[config.mk]
export PLATFORM = asap7
export DESIGN_NAME = pipelined_prefix_adder
export DESIGN_NICKNAME = d
export VERILOG_FILES = /design/src/rtl/pipelined_prefix_adder.sv
export SDC_FILE = /design/constraint.sdc
export NUM_CORES = 1
export LEC_CHECK = 0
export BUFFER_PORTS_ARGS = -buffer_cell BUFx2_ASAP7_75t_R
export CAP_MARGIN = 0
export CORE_AREA = 1 1 8.2 13.7
export CORNER = BC
export CTS_BUF_LIST = BUFx4_ASAP7_75t_R BUFx8_ASAP7_75t_R
export DETAILED_ROUTE_END_ITERATION = 16
export DIE_AREA = 0 0 9.2 14.7
export PLACE_DENSITY = 0.86
export SETUP_SLACK_MARGIN = 30.0
export SYNTH_ARGS = -nofsm -noshare
export SYNTH_HDL_FRONTEND = slang
export SYNTH_SLANG_ARGS = --single-unit
[constraint.sdc]
# times in ps, capacitances in fF
create_clock -name clk -period 310 [get_ports clk]
set_clock_uncertainty 15 [all_clocks]
set_input_delay 15.5 -clock clk [delete_from_list [all_inputs] [get_ports clk]]
set_output_delay 15.5 -clock clk [all_outputs]
set_load 1 [all_outputs]
[src/rtl/pipelined_prefix_adder.sv]
// Kogge-Stone prefix adder/subtractor with optional per-level pipeline registers.
// The carry-in column is folded into bit 0 at g/p generation, so LEVELS levels cover every column.
module pipelined_prefix_adder #(
  parameter int  WIDTH     = 8,
  parameter bit  PIPELINED = 1'b1,
  localparam int LEVELS    = $clog2(WIDTH)
) (
  input  logic             clk,
  input  logic             reset,
  input  logic             in_valid,
  output logic             in_ready,
  input  logic [WIDTH-1:0] a,
  input  logic [WIDTH-1:0] b,
  input  logic             cin,
  input  logic             sub,
  output logic             out_valid,
  input  logic             out_ready,
  output logic [WIDTH-1:0] sum,
  output logic             cout,
  output logic             ovf
);

  // Handshake: a beat moves on an edge where valid && ready on that side. The whole pipe
  // advances together on adv; in_ready == adv, so a stalled output freezes every stage.
  logic             adv;
  logic [WIDTH-1:0] b_eff, g_in, p_in, gc;
  logic             c_eff;

  assign adv      = !out_valid || out_ready;
  assign in_ready = adv;
  assign b_eff    = sub ? ~b : b;
  assign c_eff    = sub | cin;
  assign p_in     = a ^ b_eff;
  assign g_in     = (a & b_eff) | {{(WIDTH-1){1'b0}}, p_in[0] & c_eff};

  for (genvar k = 0; k <= LEVELS; k++) begin : g_st
    logic [WIDTH-1:0] g, g_n, praw, praw_n;
    logic             c, c_n, v, v_n;

    if (k == 0) begin : g_src
      assign g_n    = g_in;
      assign praw_n = p_in;
      assign c_n    = c_eff;
      assign v_n    = in_valid;
    end else begin : g_src
      localparam int D = 1 << (k - 1);
      assign g_n    = g_st[k-1].g | (g_st[k-1].g_pp.p & (g_st[k-1].g << D));
      assign praw_n = g_st[k-1].praw;
      assign c_n    = g_st[k-1].c;
      assign v_n    = g_st[k-1].v;
    end

    // Group propagate is not needed once the last level has been applied.
    if (k < LEVELS) begin : g_pp
      logic [WIDTH-1:0] p, p_n;
      if (k == 0) begin : g_pn
        assign p_n = {p_in[WIDTH-1:1], 1'b0};
      end else begin : g_pn
        localparam int D = 1 << (k - 1);
        localparam logic [WIDTH-1:0] MASK = ~({WIDTH{1'b1}} << D);
        assign p_n = g_st[k-1].g_pp.p & ((g_st[k-1].g_pp.p << D) | MASK);
      end
      if (PIPELINED) begin : g_reg
        always_ff @(posedge clk) begin
          if (adv) p <= p_n;
        end
      end else begin : g_wire
        assign p = p_n;
      end
    end

    if (PIPELINED) begin : g_reg
      always_ff @(posedge clk) begin
        if (reset) begin
          v <= 1'b0;
        end else if (adv) begin
          v    <= v_n;
          g    <= g_n;
          praw <= praw_n;
          c    <= c_n;
        end
      end
    end else begin : g_wire
      assign v    = v_n;
      assign g    = g_n;
      assign praw = praw_n;
      assign c    = c_n;
    end
  end

  assign gc = g_st[LEVELS].g;

  always_ff @(posedge clk) begin
    if (reset) begin
      out_valid <= 1'b0;
      sum       <= '0;
      cout      <= 1'b0;
      ovf       <= 1'b0;
    end else if (adv) begin
      out_valid <= g_st[LEVELS].v;
      if (g_st[LEVELS].v) begin
        sum  <= g_st[LEVELS].praw ^ {gc[WIDTH-2:0], g_st[LEVELS].c};
        cout <= gc[WIDTH-1];
        ovf  <= gc[WIDTH-1] ^ gc[WIDTH-2];
      end
    end
  end

endmodule

Word-level counts from Yosys, hierarchy flattened --
Index checks and enable logic that the tools add are counted.
Cells by class: mux-type cells 1, bitwise operators 17, reduce and logical (&&, ||, !) cells 4
Operator list (count):
- bitwise AND 8 bit | 6
- OR 8 bit | 3
- bitwise XOR 8 bit | 2
- two-way mux 8 bit | 1
- inverter 8 bit | 1
- OR 8 x 1 -> 8 bit | 1
- AND reduction 2 bit | 2
- bitwise AND 1 bit | 1
- logical NOT 1 bit | 1
- logical OR 1 bit | 1
- inverter 1 bit | 1
- OR 1 bit | 1
- bitwise XOR 1 bit | 1
Word-level totals: register bits 106, output and inout port bits 12, logic and storage cells 45

Depth between registers and ports, before layout --
Gate-level depths: netlist (run 1).
depth after elaboration 5, mapped depth 6, depth with buffers taken out 5

Worst setup path before layout (run 1) --
No wires, ideal clock.
path type register to register, start point register out_valid, end point register g_st[2].g[4], library setup time 14.9 ps, arrival 143.3 ps, required time 280.1 ps, setup slack 136.7 ps, stages on the path, launching flop included 7, buffers on the path 1, period minus slack after synthesis 173.3 ps, cells stage by stage DFFHQNx1 -> NOR2x2 -> INVx4 -> AND2x4 -> BUFx3 -> OA211x2 -> AOI21x1
On the way: cells in the longest elaborated chain, start to end 3
Ends and longest elaborated chain:
- start: declaration | line 16 | output logic out_valid,
- start signal: assignment | line 100 | out_valid <= g_st[LEVELS].v;
- logical NOT 1 bit | line 29 | assign adv = !out_valid || out_ready;
- logical OR 1 bit | line 29
- AND reduction 2 bit (no source line)
- end signal: assignment | line 78 | g <= g_n;
- end: declaration | line 37 | logic [WIDTH-1:0] g, g_n, praw, praw_n;
No other way between the ends. A chain may end at the register's enable or synchronous reset.

Worst setup path in the final report (run 1) --
start point register out_valid, end point output in_ready
On the way: cells in the longest elaborated chain, start to end 2
Ends and longest elaborated chain:
- logical NOT 1 bit | line 29
- logical OR 1 bit | line 29
- end: declaration | line 11 | output logic in_ready,
No other way between the ends.

==> results by group, run 1 <==
Run status
  • Status: finished clean

Power and ir drop
  • Maximum VDD drop: 4.43 mV
  • PD cells: 17300 nW/um^2
  • Pleak: 40.1 nW

Critical path
  • CP Data Arrival Time: 238 ps
  • Worst Path Required: 280 ps
  • Startpoint Class: register
  • Worst R2R Start: out_valid$_SDFFE_PP0P_
  • R2R setup slack: 69 ps
  • Critical Path End Type: primary output
  • R2R Path End: g_st[0].g[6]$_DFFE_PP_
  • CP max stage delay: 53 ps
  • Cell family with most CP delay: buffers and inverters
  • CP Buf/Inv Count: 3
  • Depth of the most critical reg-to-reg path: 8
  • Worst-path maximum fanout: 62
  • Cell breakdown of the critical path: NOR2x2 -> INVx4 -> BUFx4 -> BUFx2
  • Crit Path Class: register to primary output
  • Critical Path Slowest Stage Cell: BUFx4

Logic synthesis
  • Syn Std Cell Area: 57.6 sq um
  • FF+latch count, synth: 100
  • Register area share after synthesis: 0.506
  • Library cells used by synthesis: 22
  • Synthesized area per cell: 0.151 sq um
  • Mapped Cells: approximately 380
  • Synth area leaders: DFFHQNx1, AOI21x1, OA211x2
  • FFs w/ async S/R, synth: 0
  • Most instantiated cells after synthesis: DFFHQNx1, AOI21x1, AND3x1
  • Area share of the largest cell type after synthesis: 0.506
  • Most frequent cell after synthesis: DFFHQNx1
  • Post-synthesis net count: 403
  • Synth warnings: 1
  • Post-synth top flop: DFFHQNx1
  • Area leader, netlist: DFFHQNx1

GRT
  • Pin count of the biggest net entering global routing: 63
  • Tot GR Track Use: 0.0828
  • Congestion Overflow GR: 0
  • First-pass GRT wire length: approximately 1.5 mm
  • Vias in the first global route: 3429

Detailed routing
  • DR vias: 3452
  • Final WL: 865 microns
  • Routed length per instance: 1.56 microns
  • ANT nets after route: 0
  • DRC: 0
  • Starting DRT DRC Count: 58
  • TritonRoute pass-1 iters: 4
  • Vias per inst: 6.21

Cells and area
  • Proportion of layout cells with a drive suffix above 1: 0.390
  • Final nets: 481
  • N_diodes: 0
  • FILL cells: 386
  • P&R area growth vs syn: 16.3%
  • Design Area, Final: 67.0 sq um

Floorplan
  • Core Region: around 90 sq um
  • Rows: 46
  • Chip height: 14.7 microns
  • Die ar.: 135 sq um
  • Top-level port count: 34
  • Die X-Extent: about 9.2 microns
  • Starting Density: 0.651

STA
  • Endpoints failing hold: 0
  • FMAX: 3.73 GHz
  • Final Cycle Share: 0.865
  • Slew HR: 0.661
  • Least-Margin Pin Slew: 108 ps
  • Setup violators final: 0
  • RSZ-0062 raised after global routing: no
  • Slew Viols, Final: 0
  • Final min period: around 270 ps
  • Total negative slack: 0 ps

Min path
  • Hold Path Depth: 4
  • Hold endpoint: g_st[0].g_pp.p[7]$_DFFE_PP_
  • Worst hold path startpoint: b[7]
  • Tightest Hold Check Type: input pin to register

Clocking
  • Total CTS buffers: 9
  • H-tree depth: 3
  • TritonCTS clock tree: done
  • CTS max path bufs: 2
  • Worst-path clk slew: roughly 20 ps
  • Clock Root Buffer: BUFx4
  • Clk sinks: 100
  • Insertion delay to the later sink of the worst-skew pair: 48 ps

Placement
  • Area post-placement: about 61 sq um
  • Routability Congestion: ~0.51
  • Dpl hpwl: ~560 microns
  • I/O Buffers: 33

Job
  • Max Cap Viol: 0
==> area by class of cell <==
| type | instances | area [sq um] | area share |
|---|---|---|---|
| clock inverter | 1 | 0.0729 | 0.00109 |
| tap | 92 | 2.68 | 0.0401 |
| clock buffer | 15 | 1.68 | 0.0250 |
| timing repair buffer | 92 | 6.94 | 0.104 |
| sequential | 100 | 29.2 | 0.435 |
| inverter | 25 | 1.14 | 0.0170 |
| multi-input combinational | 231 | 25.3 | 0.378 |
==> layout by cell type, fill, tap and decap left out, types with 2 or more instances in the layout <==
master | netlist | final
BUFx2 | 17 | 85
OA211x2 | 32 | 32
AO21x1 | 9 | 9
AND3x1 | 34 | 34
NOR2x1 | 7 | 7
XNOR2x2 | 13 | 13
XOR2x2 | 12 | 12
OA21x2 | 10 | 10
OAI21x1 | 16 | 16
BUFx6f | 1 | 2
INVx1 | 24 | 24
OR3x1 | 17 | 17
NAND2x1 | 24 | 24
BUFx8 | 0 | 2
AOI21x1 | 51 | 51
BUFx4 | 0 | 14
BUFx3 | 7 | 4
OR2x2 | 2 | 2
DFFHQNx1 | 100 | 100
==> how the worst max path moves through the flow <==
stage / slack [ps] / depth (start not counted) / from / end
3_5_place_dp: 91 / 6 / out_valid$_SDFFE_PP0P_ / g_st[0].c$_DFFE_PP_
5_1_grt: 36 / 4 / out_valid$_SDFFE_PP0P_ / in_ready
4_1_cts: 43 / 4 / out_valid$_SDFFE_PP0P_ / in_ready
3_3_place_gp: 91 / 4 / out_valid$_SDFFE_PP0P_ / g_st[0].v$_SDFFE_PP0P_
2_1_floorplan: 137 / 6 / out_valid$_SDFFE_PP0P_ / g_st[2].g[4]$_DFFE_PP_
6_report: 42 / 4 / out_valid$_SDFFE_PP0P_ / in_ready
==> what timing repair did <==
| action | 4_1_cts | 5_1_grt |
|---|---|---|
| setup endpoints to repair | 0 | 1 |
| hold buffers | 52 | 0 |
| endpoints found under the hold margin | 37 | 0 |
| setup buffers | 0 | 0 |
| resized for setup | 0 | 1 |
==> worst min-delay path: cells and delay by family <==
kind / cells / cell delay [ps]
XOR/XNOR: 2 / 38
buffers and inverters: 1 / 11
AO/OA/AOI/OAI: 1 / 13
==> routing by layer <==
| metal | GRT usage | wire length [microns] | vias to the layer above |
|---|---|---|---|
| M1 | - | - | 1455 |
| M2 | 0.157 | 301 | 1832 |
| M3 | 0.188 | 486 | 137 |
| M4 | 0.0260 | 52 | 28 |
| M5 | 0.0293 | 24 | 0 |
| M6 | 0 | 0 | 0 |
| M7 | 0 | 0 | - |
==> through the flow <==
step | hold slack [ps] | cells | power, mW | setup WS (ps) | utilization
floorplan | -4.77 | 381 | 0.853 | 137 | -
global placement | 9.80 | 488 | 0.875 | 90.7 | 0.694
detailed placement | 9.99 | 488 | 0.880 | 91.0 | 0.694
CTS | 0.0392 | 556 | 1.16 | 42.6 | 0.756
global route | 0.633 | 556 | 1.19 | 36.3 | 0.756
finish | 1.93 | 556 | 1.16 | 41.9 | 0.756
==> report_power, final <==
group	internal, mW	total (mW)	switching, mW	leakage (nW)
combinational	0.125	0.209	0.0832	23.8
sequential	0.600	0.669	0.0690	14.9
clock	0.130	0.280	0.149	1.34
total	0.856	1.16	0.302	40.1
==> cell families after synthesis <==
group	count (synthesis)	share of synthesized area
AOI/OAI and AO/OA	119	0.234
xor gates and xnor gates	25	0.0696
buffers and inverters	50	0.0544
DFF	100	0.506
and+or+nand+nor	87	0.135
Note: power is estimated with default switching activity, not from simulation.
==> run 2: changes to the inputs <==
--- a/config.mk
+++ b/config.mk
@@ -13,6 +13,7 @@
 export DETAILED_ROUTE_END_ITERATION = 16
 export DIE_AREA = 0 0 9.2 14.7
 export PLACE_DENSITY = 0.86
+export RECOVER_POWER = 50
 export SETUP_SLACK_MARGIN = 30.0
 export SYNTH_ARGS = -nofsm -noshare
 export SYNTH_HDL_FRONTEND = slang
==> run 2 against run 1 <==
Sequential power hardly changed. Final area is 0.15% lower. Total power hardly changed. Highest routed layer unchanged. Routed wire length is 0.12% lower. Clock power hardly changed. Register-to-register slack worse by 14 ps. Via count is 0.90% lower.
==> results by group, run 2 (synthesis results as in run 1) <==
Clocking
  • Clock Root Buffer: BUFx4
  • CTS max path bufs: 2 (unchanged)
  • H-tree depth: 3 (unchanged)
  • Worst-path clk slew: 20 ps (about the same)
  • Clk sinks: 100 (unchanged)
  • Insertion delay to the later sink of the worst-skew pair: 48 ps (about the same)
  • Postcts setup bufs: 0 (unchanged)
  • Total CTS buffers: 9 (unchanged)
  • TritonCTS clock tree: done

Detailed routing
  • Vias per inst: 6.15 (-0.90%)
  • Routed length per instance: 1.55 microns (-0.12%)
  • Final WL: 864 microns (-0.12%)
  • Starting DRT DRC Count: 58 (unchanged)
  • DR vias: 3421 (-0.90%)
  • ANT nets after route: 0 (unchanged)
  • DRC: 0 (unchanged)
  • TritonRoute pass-1 iters: 4 (unchanged)

Critical path
  • R2R setup slack: 55 ps (-14 ps)
  • Cell family with most CP delay: buffers and inverters
  • Crit Path Class: register to primary output
  • Worst R2R Start: out_valid$_SDFFE_PP0P_
  • R2R Path End: g_st[0].g[6]$_DFFE_PP_
  • Startpoint Class: register
  • CP Buf/Inv Count: 3 (unchanged)
  • CP Data Arrival Time: 249 ps (+11 ps)
  • Critical Path Slowest Stage Cell: BUFx4
  • Depth of the most critical reg-to-reg path: 8 (unchanged)
  • CP max stage delay: 58 ps (+5 ps)
  • Cell breakdown of the critical path: NOR2x2 -> INVx1 -> BUFx4 -> BUFx2
  • Critical Path End Type: primary output
  • Worst-path maximum fanout: 62 (unchanged)
  • Worst Path Required: 280 ps (about the same)

STA
  • Least-Margin Pin Slew: 106 ps (-2.54 ps)
  • PnR worst setup slack: 30.8 ps (-11.2 ps)
  • FMAX: 3.58 GHz (-4.0%)
  • RSZ-0062 raised after global routing: no
  • Slew Viols, Final: 0 (unchanged)
  • Endpoints failing hold: 0 (unchanged)
  • Slew HR: 0.669 (+0.00794)
  • Setup violators final: 0 (unchanged)
  • Final min period: 279 ps (+11.2 ps)
  • Total negative slack: 0 ps (unchanged)
  • Final Cycle Share: 0.901 (+0.0360)

Power and ir drop
  • Seq pwr share: 0.578 (about the same)
  • Sw Ratio: 0.260 (about the same)
  • Power share of the clock group: 0.241 (about the same)
  • Comb power frac: 0.180 (about the same)
  • Pleak: 39.8 nW (-0.59%)
  • P_int: 0.856 mW (about the same)
  • PD cells: 17300 nW/um^2 (+0.10%)
  • Overall power: 1.16 mW (about the same)
  • Switching power: 0.301 mW (-0.13%)
  • Maximum VDD drop: 4.43 mV (about the same)

Placement
  • Pre-CTS setup slack: 91.0 ps (unchanged)
  • Dpl cells: 488 (unchanged)
  • Dpl hpwl: 562 microns (unchanged)
  • Routability Congestion: 0.514 (unchanged)
  • I/O Buffers: 33 (unchanged)
  • Area post-placement: 61.4 sq um (unchanged)

Run status
  • Status: finished clean

GRT
  • Congestion Overflow GR: 0 (unchanged)
  • Tot GR Track Use: 0.0828 (unchanged)
  • First-pass GRT wire length: 1.47 mm (unchanged)
  • Vias in the first global route: 3429 (unchanged)
  • Pin count of the biggest net entering global routing: 63 (unchanged)

Min path
  • Tightest Hold Check Type: input pin to register
  • Hold Path Depth: 4 (unchanged)
  • Worst hold path startpoint: b[7]
  • Hold endpoint: g_st[0].g_pp.p[7]$_DFFE_PP_

Cells and area
  • N_diodes: 0 (unchanged)
  • Most frequent cells in the layout: DFFHQNx1, BUFx2, AOI21x1
  • Fin cells: 556 (unchanged)
  • P&R area growth vs syn: 16.1%
  • Most common cell after layout, fill and taps aside: DFFHQNx1
  • Proportion of layout cells with a drive suffix above 1: 0.388 (-0.00216)
  • Design Area, Final: 66.9 sq um (-0.15%)
  • Final nets: 481 (unchanged)

Floorplan
  • Starting Density: 0.651 (unchanged)
  • Chip height: 14.7 microns (unchanged)
  • Core Region: 88.5 sq um (unchanged)
  • Die ar.: 135 sq um (unchanged)
  • Top-level port count: 34 (unchanged)
  • Die X-Extent: 9.20 microns (unchanged)
  • Rows: 46 (unchanged)

Job
  • Max Cap Viol: 0 (unchanged)
[run 2: changes by cell type in the layout (fill, tap and decap cells not counted)]
cell,before,now
INVx4,1,0
INVx1,24,25
AND2x4,1,0
AND2x2,0,1
[run 2: how the worst max path moves through the flow]
stage	start	endpoint	slack [ps]	cells past startpoint
floorplan	out_valid$_SDFFE_PP0P_	g_st[2].g[4]$_DFFE_PP_	137	6
global placement	out_valid$_SDFFE_PP0P_	g_st[0].v$_SDFFE_PP0P_	91	4
detailed placement	out_valid$_SDFFE_PP0P_	g_st[0].c$_DFFE_PP_	91	6
CTS	out_valid$_SDFFE_PP0P_	in_ready	43	4
global route	out_valid$_SDFFE_PP0P_	in_ready	24	4
finish	out_valid$_SDFFE_PP0P_	in_ready	31	4
[run 2: metal layers]
metal	global-route usage	up-vias	routed length, microns
M3	0.188	127	485
M4	0.0260	28	52
M5	0.0293	0	24
M1	-	1455	-
M2	0.157	1811	302
M7	0	-	0
M6	0	0	0
[run 2: metrics by stage]
step	hold slack [ps]	util
2_1_floorplan	-4.77	-
3_3_place_gp	9.80	0.694
3_5_place_dp	9.99	0.694
4_1_cts	0.0392	0.756
5_1_grt	0.633	0.755
6_report	1.84	0.755
[run 2: worst register-to-register path: stages, from the launching register on]
cell      delay [ps]
DFFHQNx1          47
NOR2x2            28
INVx1             28
NAND2x2           35
BUFx3             35
OR3x1             26
BUFx2             15
OAI21x1            5
BUFx2             15
[run 2: cell type report]
type                    count  area [sq um]
clock buffers              15          1.68
clock inverters             1        0.0729
fillers                   387          21.7
inverters                  25          1.09
multi-input cells         231          25.2
flip-flops and latches    100          29.2
well taps                  92          2.68
repair buffers             92          6.94
[run 2: timing repair]
action | in CTS | in global routing
hold buffers | 52 | 0
endpoints found under the setup margin | 0 | 1
resized for setup | 0 | 1
hold endpoints to repair | 37 | 0
[run 2: power by group through the flow]
stage                     sequential [mW]  combinational (mW)  clock (mW)
after detailed placement            0.689               0.192           0
after CTS                           0.670               0.208       0.280
after global placement              0.687               0.188           0
after floorplan                     0.679               0.174           0
after global routing                0.674               0.218       0.293
final                               0.669               0.208       0.279
